[config.mk]
export PLATFORM = asap7
export DESIGN_NAME = fifo_write_arbiter
export DESIGN_NICKNAME = d
export VERILOG_FILES = /design/src/rtl/fifo_arb_pkg.sv /design/src/rtl/fifo_write_arbiter_rr_picker.sv /design/src/rtl/fifo_write_arbiter.sv
export SDC_FILE = /design/constraint.sdc
export NUM_CORES = 1
export LEC_CHECK = 0
export BUFFER_PORTS_ARGS = -buffer_cell BUFx4_ASAP7_75t_R
export CORE_AREA = 1 1 6.9 7.1
export CORNER = WC
export CTS_CLUSTER_SIZE = 24
export DETAILED_ROUTE_END_ITERATION = 16
export DIE_AREA = 0 0 7.9 8.1
export GPL_TIMING_DRIVEN = 0
export PLACE_DENSITY = 0.79
export SLEW_MARGIN = 30
export SYNTH_ARGS = -nofsm -noshare
export SYNTH_HDL_FRONTEND = slang
export SYNTH_SLANG_ARGS = --single-unit
[constraint.sdc]
# times in ps, capacitances in fF
create_clock -name clk -period 510 [get_ports clk]
set_input_delay 0 -clock clk [delete_from_list [all_inputs] [get_ports clk]]
set_output_delay 0 -clock clk [all_outputs]
set_load 10 [all_outputs]
[src/rtl/fifo_arb_pkg.sv]
// Shared types and defaults for the FIFO write-port arbiter.
// next_rr is the round-robin scan used by rr_picker.
package fifo_arb_pkg;

    localparam int DEF_N_REQ     = 4;
    localparam int DEF_DATA_W    = 8;
    localparam int DEF_MAX_BURST = 4;
    localparam int RR_MAX_N      = 32;

    typedef enum logic {IDLE, GRANT} arb_state_t;

    // First set bit of valid[0..n-1], scanning upward from (last+1) mod n with wrap.
    function automatic int next_rr(input logic [RR_MAX_N-1:0] valid, input int last, input int n);
        int idx;
        logic found;
        next_rr = 0;
        found   = 1'b0;
        for (int k = 1; k <= RR_MAX_N; k++) begin
            if (k <= n && !found) begin
                idx = (last + k) % n;
                if (valid[idx[4:0]]) begin
                    next_rr = idx;
                    found   = 1'b1;
                end
            end
        end
    endfunction

endpackage

[src/rtl/fifo_write_arbiter_rr_picker.sv]
// Combinational round-robin priority scan: valid vector plus last owner
// gives the next owner index and whether anyone is requesting.
module rr_picker
    import fifo_arb_pkg::*;
#(
    parameter  int N_REQ = DEF_N_REQ,
    localparam int IDX_W = $clog2(N_REQ)
) (
    input  logic [N_REQ-1:0] valid,
    input  logic [IDX_W-1:0] last,
    output logic [IDX_W-1:0] pick,
    output logic             any
);

    logic [RR_MAX_N-1:0] valid_ext;

    always_comb begin
        valid_ext              = '0;
        valid_ext[N_REQ-1:0]   = valid;
        pick                   = IDX_W'(next_rr(valid_ext, int'(last), N_REQ));
        any                    = |valid;
    end

endmodule

[src/rtl/fifo_write_arbiter.sv]
// Shares the FIFO write port between N_REQ producers with round-robin,
// burst-bounded grants; beats pass straight through to the FIFO.
//
//   state | meaning
//   IDLE  | no owner; arbitrate among valid requesters, no beat accepted
//   GRANT | grant_id owns the write port until last/burst limit/stall
module fifo_write_arbiter
    import fifo_arb_pkg::*;
#(
    parameter  int N_REQ     = DEF_N_REQ,
    parameter  int DATA_W    = DEF_DATA_W,
    parameter  int MAX_BURST = DEF_MAX_BURST,
    localparam int IDX_W     = $clog2(N_REQ),
    localparam int CNT_W     = $clog2(MAX_BURST + 1)
) (
    input  logic                    clk,
    input  logic                    rst_n,
    input  logic [N_REQ-1:0]        req_valid,
    input  logic [N_REQ*DATA_W-1:0] req_data,
    input  logic [N_REQ-1:0]        req_last,
    output logic [N_REQ-1:0]        req_ready,
    input  logic                    fifo_full,
    output logic                    fifo_wr_en,
    output logic [DATA_W-1:0]       fifo_wr_data,
    output logic [IDX_W-1:0]        grant_id,
    output logic                    busy
);

    arb_state_t       state, state_nxt;
    logic [IDX_W-1:0] last_grant, last_nxt, grant_nxt, pick_idx;
    logic [CNT_W-1:0] beat_cnt, cnt_nxt;
    logic             pick_any;
    logic             sel_valid, sel_last, beat, release_now;
    logic [DATA_W-1:0] sel_data;

    rr_picker #(.N_REQ(N_REQ)) u_picker (
        .valid (req_valid),
        .last  (last_grant),
        .pick  (pick_idx),
        .any   (pick_any)
    );

    always_ff @(posedge clk or negedge rst_n) begin
        if (!rst_n) begin
            state      <= IDLE;
            last_grant <= IDX_W'(N_REQ - 1);
            grant_id   <= '0;
            beat_cnt   <= '0;
        end else begin
            state      <= state_nxt;
            last_grant <= last_nxt;
            grant_id   <= grant_nxt;
            beat_cnt   <= cnt_nxt;
        end
    end

    always_comb begin
        sel_valid = 1'b0;
        sel_last  = 1'b0;
        sel_data  = '0;
        req_ready = '0;
        busy      = (state == GRANT);
        for (int i = 0; i < N_REQ; i++) begin
            if (grant_id == IDX_W'(i)) begin
                sel_valid    = req_valid[i];
                sel_last     = req_last[i];
                sel_data     = req_data[i*DATA_W +: DATA_W];
                req_ready[i] = busy && !fifo_full;
            end
        end

        // fifo_full gates every transfer, so the FIFO can never be overwritten.
        beat         = busy && sel_valid && !fifo_full;
        fifo_wr_en   = beat;
        fifo_wr_data = beat ? sel_data : '0;
        release_now  = (beat && (sel_last || beat_cnt == CNT_W'(MAX_BURST - 1)))
                     || (busy && !sel_valid && !fifo_full);

        state_nxt = state;
        grant_nxt = grant_id;
        cnt_nxt   = beat_cnt;
        last_nxt  = last_grant;
        case (state)
            IDLE: begin
                if (pick_any) begin
                    state_nxt = GRANT;
                    grant_nxt = pick_idx;
                    cnt_nxt   = '0;
                end
            end
            GRANT: begin
                if (beat)
                    cnt_nxt = beat_cnt + 1'b1;
                if (release_now) begin
                    state_nxt = IDLE;
                    last_nxt  = grant_id;
                end
            end
        endcase
    end

endmodule

* Word level (Yosys, flattened, before mapping) *
Cells that the tools add are included.

storage, ports and cells
  register bits = 8
  bits of input ports = 43
  output and inout bits = 16

operators by class
  add/sub/neg operators = 5
  $lt $le $gt $ge = 4
  equality and inequality tests = 6
  mux-type cells = 43
  bitwise operators = 5
  reductions and logical operators = 19

operators with widths
  operator                                                    number
  2-to-1 mux 8 bit                                            5
  less-than comparator 5 x 6 -> 1 bit, second input constant  4
  2-to-1 mux 1 bit                                            23
  2-to-1 mux 2 bit                                            7
  binary-select mux 1 bit (select 3 bit)                      4
  OR reduction 2 bit                                          4
  logical AND 1 bit                                           6
  2-to-1 mux 3 bit                                            2
  case mux 3 bit (2 select lines)                             1
  AND reduction 2 bit                                         3
  adder 2 x 1 -> 2 bit, second input constant                 2
  adder 2 bit, second input constant                          2
  AND 1 bit, first input constant                             4
  == test 2 bit, second input constant                        2
  != test 2 bit, second input constant                        2
  OR reduction 4 bit                                          1
  adder 3 x 1 -> 3 bit, second input constant                 1
  == test 3 x 2 -> 1 bit, second input constant               1
  == test 2 x 1 -> 1 bit, second input constant               1
  logical NOT 1 bit                                           2
  logical NOT 2 bit                                           1
  logical OR 1 bit                                            2
  case mux 1 bit (2 select lines)                             1
  inverter 1 bit                                              1

* Depth between registers and ports, before layout *
Gate-level depths: netlist (run 1).

  depth after elaboration = 12
  gate-level depth with buffers = 8

* By module *
Synthesis (run 1) repeated with hierarchy kept, for this count alone.

unflattened totals
  cell total of the unflattened synthesis = 154
  area, all modules = 16.184 sq um

modules (own cells, without submodules)
  module              times used  cells an instance  area an instance (sq um)
  fifo_write_arbiter  1           136                14.507
  rr_picker           1           18                 1.677

* Least setup slack after synthesis (run 1) *
No wires, ideal clock.

  path kind = reg2reg
  start = register grant_id[1]
  end = register beat_cnt[2]
  arrival time = 363.7 ps
  required time = 474.5 ps
  setup slack = 110.8 ps
  stages on the path, launching flop included = 7
  path buffers = 1
  period minus slack after synthesis = 399.2 ps
  cells stage by stage = DFFASRHQNx1 > INVx2 > OA211x2 > OR3x2 > INVx3 > BUFx6f > AO221x2

between the ends
  longest elaborated chain between the ends = 9

RTL lines
  what                                 RTL line                  source
  start, declared                      fifo_write_arbiter.sv:25  output logic [IDX_W-1:0] grant_id,
  start signal, assigned               fifo_write_arbiter.sv:52  grant_id <= grant_nxt;
  logical NOT 2 bit                    fifo_write_arbiter.sv:64  if (grant_id == IDX_W'(i)) begin
  2-to-1 mux 1 bit (3 in series)       fifo_write_arbiter.sv:64
  2-to-1 mux 1 bit (*)                 fifo_write_arbiter.sv:64
  logical AND 1 bit (*) (2 in series)  fifo_write_arbiter.sv:73  beat = busy && sel_valid && !fifo_full;
  via fifo_wr_en                       fifo_write_arbiter.sv:23  output logic fifo_wr_en,
  != test 2 bit (no line) (*)          n/a
  AND reduction 2 bit (no line) (*)    n/a
  end signal, assigned                 fifo_write_arbiter.sv:53  beat_cnt <= cnt_nxt;
  end, declared                        fifo_write_arbiter.sv:31  logic [CNT_W-1:0] beat_cnt, cnt_nxt;

The timed path passes the listed nets; every way through them passes the cells marked *.
A chain may end at the register's enable or synchronous reset.

* Worst setup path after layout (run 1) *
  start = register grant_id[1]
  end = output fifo_wr_data[0]

between the ends
  longest elaborated chain between the ends = 8

RTL lines
  what                             RTL line                  source
  logical NOT 2 bit                fifo_write_arbiter.sv:64
  2-to-1 mux 1 bit (4 in series)   fifo_write_arbiter.sv:64
  logical AND 1 bit (2 in series)  fifo_write_arbiter.sv:73
  2-to-1 mux 8 bit (*)             fifo_write_arbiter.sv:75  fifo_wr_data = beat ? sel_data : '0;
  end, declared                    fifo_write_arbiter.sv:24  output logic [DATA_W-1:0] fifo_wr_data,

Every way passes the cells marked *; elsewhere a longest branch is shown, timed or not.

==> flow_metrics.tcl, run 1 <==
set metrics [dict create \
    cp.required_ps 510 \
    clkTransAtPathRegs_ps 23 \
    clock_tree.buffer_depth 2 \
    post-route-drc-count 0 \
    die_w_um 7.900 \
    synth_seq_cells 8 \
    hp-class "in -> reg" \
    synth_compound_area_share_pct 32.39 \
    status "complete, no violations" \
    via_per_inst 5.835 \
    clock_latency_ps 54 \
    end_kind "primary output" \
    peakVddDrop_uv 6851 \
    hpwl_um 353.1 \
    grt_pass1_vias 1535 \
    cts_root_buf "BUFx2" \
    synth_area_per_cell_sq_um 0.1096 \
    num_rows 22 \
    start_kind "flop" \
    h-tree-depth 1 \
    syn_to_final_growth_pct 50.55 \
    wl_per_cell_um 1.521 \
    postLayoutCoreUtil_pct 69.07 \
    synth-xor-area-share_pct 0 \
    via_count 1523 \
    drt_pre_antenna_iters 2 \
    crit_type "reg -> out" \
    drv_slew 0 \
    synthSimpleGateAreaFrac_pct 30.73 \
    max_cap_violations 0 \
    grt_use_total_pct 8.023 \
    leakagePower_nw 337.1 \
    io_buffers 58 \
    syn_area_sq_um 15.89 \
    powerDensity_mw_per_mm2 10040 \
    period_needed_ps 488.4 \
    antenna_cells 0 \
    clock-sinks 8 \
    grt_start_max_net_pins 11 \
    setup_tns_ps 0 \
    synth_fa_ha_area_share_pct 0 \
    grt_pass1_wl_um 653 \
    fmax_mhz 2048 \
    routed_wl_um 397 \
    core_sq_um 34.64 \
    synth_cells 145 \
    finalSetupViolations 0 \
    cp_max_fo 10 \
    final_common_cell "BUFx4" \
    finalHoldViolCount 0 \
    worstPathArrival_ps 488 \
    worstMarginPinSlew_ps 82.96 \
    synth_comb_area_leader "compound AO/OA/AOI/OAI gates" \
    cts_tree "built" \
    grt.overflow.total 0 \
    finalWorstSetupSlack_ps 21.62 \
    yosysSeqAreaShare_pct 19.08 \
    rsz0062_at_grt "false" \
    final_cell_mix "58 x BUFx4, 22 x AO21x1, 20 x AND2x2" \
    die_h_um 8.100 \
    skew_ps 3.094 \
    ios 59 \
    drive_gt1_share_pct 61.75 \
    gp_congestion 0.4909 \
    layout.nets 262 \
    initial_core_util_pct 45.87 \
    synth.distinct_cells 27 \
    pre_cts_slack_ps 65.24 \
    cts_buffers 3 \
    finalCritPeriodShare_pct 95.76 \
    die-area_sq_um 63.99 \
    yosysWarnings 1 \
    drt.antenna.violating_nets 0 \
    relSlewSlack_pct 74.08 \
    drtIter0Drc 34 \
]
area by class of cell:
class | count | area [sq um]
tie | 8 | 0.3499
tap | 44 | 1.283
multi-input combinational | 102 | 10.03
sequential | 8 | 3.033
inverter | 16 | 0.7436
clock buffer | 3 | 0.2187
timing repair buffer | 62 | 6.211
fill | 222 | 10.72
buffer | 18 | 2.056
critical path, stage by stage, from the launching register on:
cell         delay [ps]
DFFASRHQNx1         107
INVx2                28
OA211x2              65
OR3x2                64
INVx3                22
BUFx6f               31
OA211x2              43
BUFx6f               24
BUFx4                48
Yosys cell counts (all sizes together):
cell type | number | area share (%)
OA21 | 1 | 0.64
AO221 | 1 | 1.0
OR4 | 3 | 1.9
DFFASRHQN | 8 | 19
NOR2 | 3 | 1.7
NAND2 | 5 | 2.8
INV | 16 | 4.7
OR3 | 5 | 2.8
TIEHI | 1 | 0.28
AND2 | 20 | 11
AO21 | 22 | 12
AOI211 | 1 | 1.1
OA211 | 15 | 11
AOI21 | 1 | 0.73
BUF | 18 | 13
AO22 | 1 | 0.83
AND3 | 6 | 3.3
AND4 | 1 | 0.64
OAI21 | 2 | 1.5
AO32 | 1 | 0.73
OR2 | 11 | 6.6
AOI22 | 3 | 2.8
path summary, 6_finish.rpt:
| check | from | endpoint | slack [ps] | cells past startpoint |
|---|---|---|---|---|
| min in group asynchronous | rst_n | beat_cnt[1] | 20 | 4 |
| hold / removal | fifo_full | busy | 17 | 3 |
| max in group asynchronous | rst_n | last_grant[0] | 447 | 4 |
| hold reg to reg | busy | busy | 111 | 2 |
| setup reg to reg | grant_id[1] | beat_cnt[2] | 118 | 6 |
| setup / recovery | grant_id[1] | fifo_wr_data[0] | 22 | 8 |
logic make-up after synthesis:
kind of cell           Yosys count
AO/OA/AOI/OAI                   48
buffers and inverters           34
flip-flops                       8
other                            1
AND/OR/NAND/NOR                 54
stage by stage:
| step | area [sq um] | hold WS (ps) | std cells | total power (W) |
|---|---|---|---|---|
| floorplan | 16.20 | -42.84 | 152 | 0.0001932 |
| global placement | 23.40 | 3.967 | 254 | 0.0002277 |
| detailed placement | 23.40 | 4.797 | 254 | 0.0002301 |
| CTS | 23.84 | 16.24 | 260 | 0.0002397 |
| global route | 23.93 | 19.18 | 261 | 0.0002487 |
| finish | 23.93 | 16.93 | 261 | 0.0002401 |
routing by layer:
| metal | GRT usage, % | wire length (um) |
|---|---|---|
| M7 | 0 | 0 |
| M6 | 0 | 0 |
| M5 | 5.735 | 43 |
| M4 | 2.557 | 32 |
| M3 | 14.87 | 181 |
| M2 | 16.51 | 139 |
power by group:
group	switching [W]	internal [W]	leakage (nW)
registers	0.00000714	0.0000244	18.6
clock network	0.00000452	0.00000466	2.83
logic	0.000101	0.0000979	316
flip-flops by register name, summed over array words and instances, names as in the netlist:
register    flops
busy            1
grant_id        2
beat_cnt        3
last_grant      2
what timing repair did:
| action | 4_1_cts | 5_1_grt |
|---|---|---|
| setup buffers | 0 | 1 |
| setup endpoints to repair | 0 | 7 |
| hold endpoints to repair | 8 | 0 |
| resized for setup | 0 | 1 |
| hold buffers | 3 | 0 |
Note: power is estimated with default switching activity, not from simulation.
==> run 2, diff against run 1 <==
==> constraint.sdc (replaced) <==
# times in ps, capacitances in fF
create_clock -name clk -period 510 [get_ports clk]
set_input_delay 51 -clock clk [delete_from_list [all_inputs] [get_ports clk]]
set_output_delay 51 -clock clk [all_outputs]
set_load 10 [all_outputs]
==> run 2 against run 1 <==
- clock power is 0.4% higher
- combinational power is 9% higher
- sequential share of layout area is 0.53 points lower
- clock-buffer cell count stayed put
- first-iteration DRC count is 29% lower
- clock skew is 0.069 ps higher
- final area is 4.3% higher
- worst setup slack worse by 15 ps
- critical path depth is 1 higher
- wire length is 8.3% higher
- total power is 7.2% higher
- flip-flop and latch count stayed put
- critical endpoint is now fifo_wr_data[6]
- highest routed layer unchanged
==> flow_metrics.tcl, run 2 (synthesis results as in run 1) <==
set metrics [dict create \
    start_kind "flop" \
    routed_wl_um 430 \
    drt_pre_antenna_iters 2 \
    final_area_sq_um 24.96 \
    cts_buffers 3 \
    hp-class "in -> async" \
    dpl_cell_area_sq_um 23.40 \
    finalCritPeriodShare_pct 98.78 \
    finalWorstSetupSlack_ps 6.223 \
    clock-sinks 8 \
    pre_cts_slack_ps 14.24 \
    cp.required_ps 459 \
    final_cell_mix "50 x BUFx4, 22 x AO21x1, 20 x AND2x2" \
    grt_start_max_net_pins 11 \
    die-area_sq_um 63.99 \
    core_sq_um 34.64 \
    finalHoldViolCount 0 \
    gp_congestion 0.4909 \
    powerDensity_mw_per_mm2 10310 \
    wl_per_cell_um 1.635 \
    status "complete, no violations" \
    worstPathArrival_ps 453 \
    grt_pass1_wl_um 686 \
    ios 59 \
    relSlewSlack_pct 74.10 \
    leakagePower_nw 377.0 \
    die_w_um 7.900 \
    die_h_um 8.100 \
    clock_tree.buffer_depth 2 \
    antenna_cells 0 \
    fmax_mhz 1985 \
    grt.overflow.total 0 \
    clock_latency_ps 54 \
    regMostFlops "beat_cnt" \
    hpwl_um 353.1 \
    num_rows 22 \
    final_common_cell "BUFx4" \
    syn_to_final_growth_pct 57.07 \
    worstMarginPinSlew_ps 82.87 \
    largest_reg_flops 3 \
    max_cap_violations 0 \
    via_per_inst 5.886 \
    end_kind "primary output" \
    drt.antenna.violating_nets 0 \
    cts_root_buf "BUFx2" \
    finalSetupViolations 0 \
    skew_ps 3.163 \
    drtIter0Drc 24 \
    cp_max_fo 7 \
    hold_ws_ps 18.40 \
    crit_type "reg -> out" \
    grt_pass1_vias 1581 \
    drive_gt1_share_pct 62.10 \
    post-route-drc-count 0 \
    peakVddDrop_uv 7282 \
    grt_use_total_pct 8.529 \
    layout.nets 264 \
    io_buffers 58 \
    top_regs "beat_cnt (3), grant_id (2), last_grant (2)" \
    clkTransAtPathRegs_ps 23 \
    h-tree-depth 1 \
    initial_core_util_pct 45.87 \
    cts_tree "built" \
    period_needed_ps 503.8 \
    rsz0062_at_grt "true" \
    via_count 1548 \
    drv_slew 0 \
]
-- run 2: cell types whose count changed in the layout (fill, tap and decap cells not counted) --
| cell | before | now |
|---|---|---|
| BUFx12f | 0 | 7 |
| BUFx4 | 58 | 50 |
| BUFx4f | 0 | 2 |
| BUFx6f | 10 | 6 |
| BUFx2 | 14 | 19 |
-- run 2: timing repair --
action | CTS | global route
gates cloned | 0 | 1
gates resized for setup | 23 | 5
hold endpoints to repair | 8 | 0
hold buffers | 1 | 0
setup buffers | 5 | 4
setup endpoints to repair | 8 | 7
pin swaps | 1 | 4
-- run 2: worst paths after layout --
| kind | start | endpoint | slack, ps | cells past startpoint |
|---|---|---|---|---|
| worst min-delay path | rst_n | last_grant[0] | 18 | 2 |
| max in group asynchronous | rst_n | last_grant[1] | 458 | 2 |
| min in group clk | fifo_full | busy | 68 | 3 |
| worst max register to register | grant_id[0] | beat_cnt[1] | 88 | 8 |
| worst max-delay path | grant_id[0] | fifo_wr_data[6] | 6 | 9 |
| worst min register to register | busy | busy | 112 | 2 |
-- run 2: worst max-delay path, stage by stage (launching register included) --
cell and delay (ps):
DFFASRHQNx1 90, BUFx6f 36, NAND2x1 12, OA211x2 57
OR3x2 59, INVx3 22, BUFx6f 28, OA211x2 40
BUFx6f 26, BUFx12f 26
-- run 2: layout make-up --
| class | instances | area [sq um] |
|---|---|---|
| inverters | 16 | 0.7436 |
| clock buffers | 3 | 0.2187 |
| flip-flops and latches | 8 | 3.033 |
| fillers | 216 | 9.681 |
| plain buffers | 13 | 1.371 |
| tie cells | 8 | 0.3499 |
| well taps | 44 | 1.283 |
| repair buffers | 69 | 7.932 |
| multi-input cells | 102 | 10.03 |
-- run 2: routing by layer --
metal  up-vias  wire (um)  track usage (%)
M1         631          -                -
M2         775        142            16.70
M3         102        203            16.79
M4          40         38            2.624
M5           0         44            5.801
M6           0          0                0
M7           -          0                0
-- run 2: power by group --
group	internal [W]	total [W]	leakage [nW]	switching, W
registers	0.0000244	0.0000315	18.6	0.00000704
clock network	0.00000466	0.00000922	2.83	0.00000455
logic	0.000110	0.000217	356	0.000106
-- run 2: metrics by stage --
stage               util (%)  TNS [ps]  instances  total power [W]
global placement       67.55         0        254        0.0002277
global route           72.05    -11.47        263        0.0002661
detailed placement     67.55         0        254        0.0002301
finish                 72.05         0        263        0.0002573
CTS                    72.22         0        263        0.0002567
floorplan                  -         0        152        0.0001932
==> run 3, diff against run 2 <==
--- a/config.mk
+++ b/config.mk
@@ -5,12 +5,12 @@
 export SDC_FILE = /design/constraint.sdc
 export NUM_CORES = 1
 export LEC_CHECK = 0
-export BUFFER_PORTS_ARGS = -buffer_cell BUFx4_ASAP7_75t_R
-export CORE_AREA = 1 1 6.9 7.1
+export BUFFER_PORTS_ARGS = -buffer_cell BUFx2_ASAP7_75t_R
+export CORE_AREA = 1.5 1.5 7.4 7.6
 export CORNER = WC
 export CTS_CLUSTER_SIZE = 24
 export DETAILED_ROUTE_END_ITERATION = 16
-export DIE_AREA = 0 0 7.9 8.1
+export DIE_AREA = 0 0 8.9 9.1
 export GPL_TIMING_DRIVEN = 0
 export PLACE_DENSITY = 0.79
 export SLEW_MARGIN = 30
==> run 3 against run 2 <==
- global-route usage is 2.0 points lower
- utilization is 5.6 points lower
- flip-flop and latch count stayed put
- non-clock buffer count is 3 lower
- clock-buffer cell count stayed put
- wire length is 0.70% lower
- critical endpoint is now fifo_wr_data[5]
- largest cell class unchanged
- highest routed layer unchanged
==> flow_metrics.tcl, run 3 (synthesis results as in run 1) <==
set metrics [dict create \
    largest_reg_flops 3 \
    skew_ps 3.255 \
    cp.required_ps 459 \
    io_buffers 58 \
    gp_congestion 0.5248 \
    ios 59 \
    top_regs "beat_cnt (3), grant_id (2), last_grant (2)" \
    final_cell_mix "66 x BUFx2, 22 x AO21x1, 20 x AND2x2" \
    nFillCells 217 \
    max_stage_delay_ps 88 \
    layout.nets 261 \
    grt.overflow.total 0 \
    crit_type "reg -> out" \
    hold_ws_ps 15.41 \
    clock_tree.buffer_depth 2 \
    cts_root_buf "BUFx2" \
    fmax_mhz 1997 \
    power_frac_clock_pct 3.8 \
    drive_gt1_share_pct 61.57 \
    core_sq_um 34.96 \
    grt_start_max_net_pins 11 \
    p_int_w 0.0001313 \
    status "complete, no violations" \
    worstMarginPinSlew_ps 87.70 \
    crit_chain "BUFx6f, NAND2x1, OA211x2, OR3x2, INVx3, BUFx6f, OA211x2, BUFx6f, BUFx12f" \
    grt_pass1_wl_um 669 \
    die_h_um 9.100 \
    h-tree-depth 1 \
    postLayoutCoreUtil_pct 66.43 \
    cts_buffers 3 \
    die_w_um 8.900 \
    leakagePower_nw 329.5 \
    placed_cells 254 \
    final_common_cell "BUFx2" \
    drtIter0Drc 49 \
    peakVddDrop_uv 6466 \
    wl_per_cell_um 1.642 \
    rsz0062_at_grt "true" \
    end_kind "primary output" \
    cp_max_fo 8 \
    seq_power_share_pct 12.5 \
    relSlewSlack_pct 72.59 \
    routed_wl_um 427 \
    swShare_pct 46.85 \
    finalWorstSetupSlack_ps 9.190 \
    antenna_cells 0 \
    period_needed_ps 500.8 \
    grt_pass1_vias 1585 \
    cts_tree "built" \
    post-route-drc-count 0 \
    clkTransAtPathRegs_ps 24 \
    setup_tns_ps 0 \
    max_cap_violations 0 \
    power.switching_w 0.0001160 \
    worstPathArrival_ps 450 \
    rr_worst_depth 8 \
    finalCritPeriodShare_pct 98.20 \
    regMostFlops "beat_cnt" \
    fin_cells 260 \
    via_count 1553 \
    start_kind "flop" \
    via_per_inst 5.973 \
    slowest_stage "DFFASRHQNx1" \
    combPwrFrac_pct 83.7 \
    die-area_sq_um 80.99 \
    powerDensity_mw_per_mm2 10670 \
    clock_latency_ps 55 \
    grt_use_total_pct 6.556 \
    cpMostUsedCell "BUFx6f" \
    finalSetupViolations 0 \
    initial_core_util_pct 45.45 \
    drv_slew 0 \
    hpwl_um 368 \
    syn_to_final_growth_pct 46.15 \
    clock-sinks 8 \
    hp-class "in -> async" \
    drt.antenna.violating_nets 0 \
    pre_cts_slack_ps 14.25 \
    drt_pre_antenna_iters 3 \
    finalHoldViolCount 0 \
    num_rows 22 \
]
run 3: power groups by stage:
stage           Clock [W]  Combinational, W  Sequential (W)
2_1_floorplan           0          0.000163       0.0000306
3_3_place_gp            0          0.000187       0.0000317
3_5_place_dp            0          0.000189       0.0000318
4_1_cts        0.00000952          0.000202       0.0000309
5_1_grt         0.0000104          0.000215       0.0000314
6_report       0.00000948          0.000207       0.0000310
run 3: repair_timing:
action	4_1_cts	5_1_grt
hold endpoints to repair	8	0
hold buffers	1	0
setup buffers	5	2
pin swaps	1	2
endpoints found under the setup margin	8	8
gates resized for setup	23	14
gates cloned	0	1
run 3: worst paths after layout:
path / startpoint / endpoint / slack, ps
max in group asynchronous: rst_n / last_grant[0] / 453
min in group clk: fifo_full / busy / 59
min reg2reg: busy / busy / 112
max: grant_id[0] / fifo_wr_data[5] / 9
max reg2reg: grant_id[0] / beat_cnt[1] / 105
min: rst_n / grant_id[0] / 15
run 3: critical path, delay by kind of cell, from the launching register on:
kind / cells / cell delay (ps)
buffers and inverters: 5 / 135
AO/OA/AOI/OAI: 2 / 95
flip-flops: 1 / 88
AND/OR/NAND/NOR: 2 / 73
run 3: layout make-up:
type	count	area, sq um	share of cell area, %
buffer	12	1.239	5.336
timing repair buffer	67	6.328	27.24
inverter	16	0.7436	3.202
tie	8	0.3499	1.507
sequential	8	3.033	13.06
tap	44	1.283	5.524
multi-input combinational	102	10.03	43.19
clock buffer	3	0.2187	0.9416
run 3: per-layer routing:
metal | share of wire (%) | up-vias | wire [um] | GRT usage, %
M3 | 45 | 127 | 193 | 12.79
M5 | 12 | 0 | 51 | 4.649
M6 | 0 | 0 | 0 | 0
M1 | - | 625 | - | -
M7 | 0 | - | 0 | 0
M2 | 32 | 755 | 136 | 12.30
M4 | 11 | 46 | 45 | 2.548
run 3: stage by stage:
| step | cell area [sq um] | total power, W |
|---|---|---|
| finish | 23.23 | 0.0002477 |
| global route | 23.23 | 0.0002568 |
| CTS | 22.92 | 0.0002425 |
| detailed placement | 21.71 | 0.0002206 |
| global placement | 21.71 | 0.0002184 |
| floorplan | 16.20 | 0.0001932 |
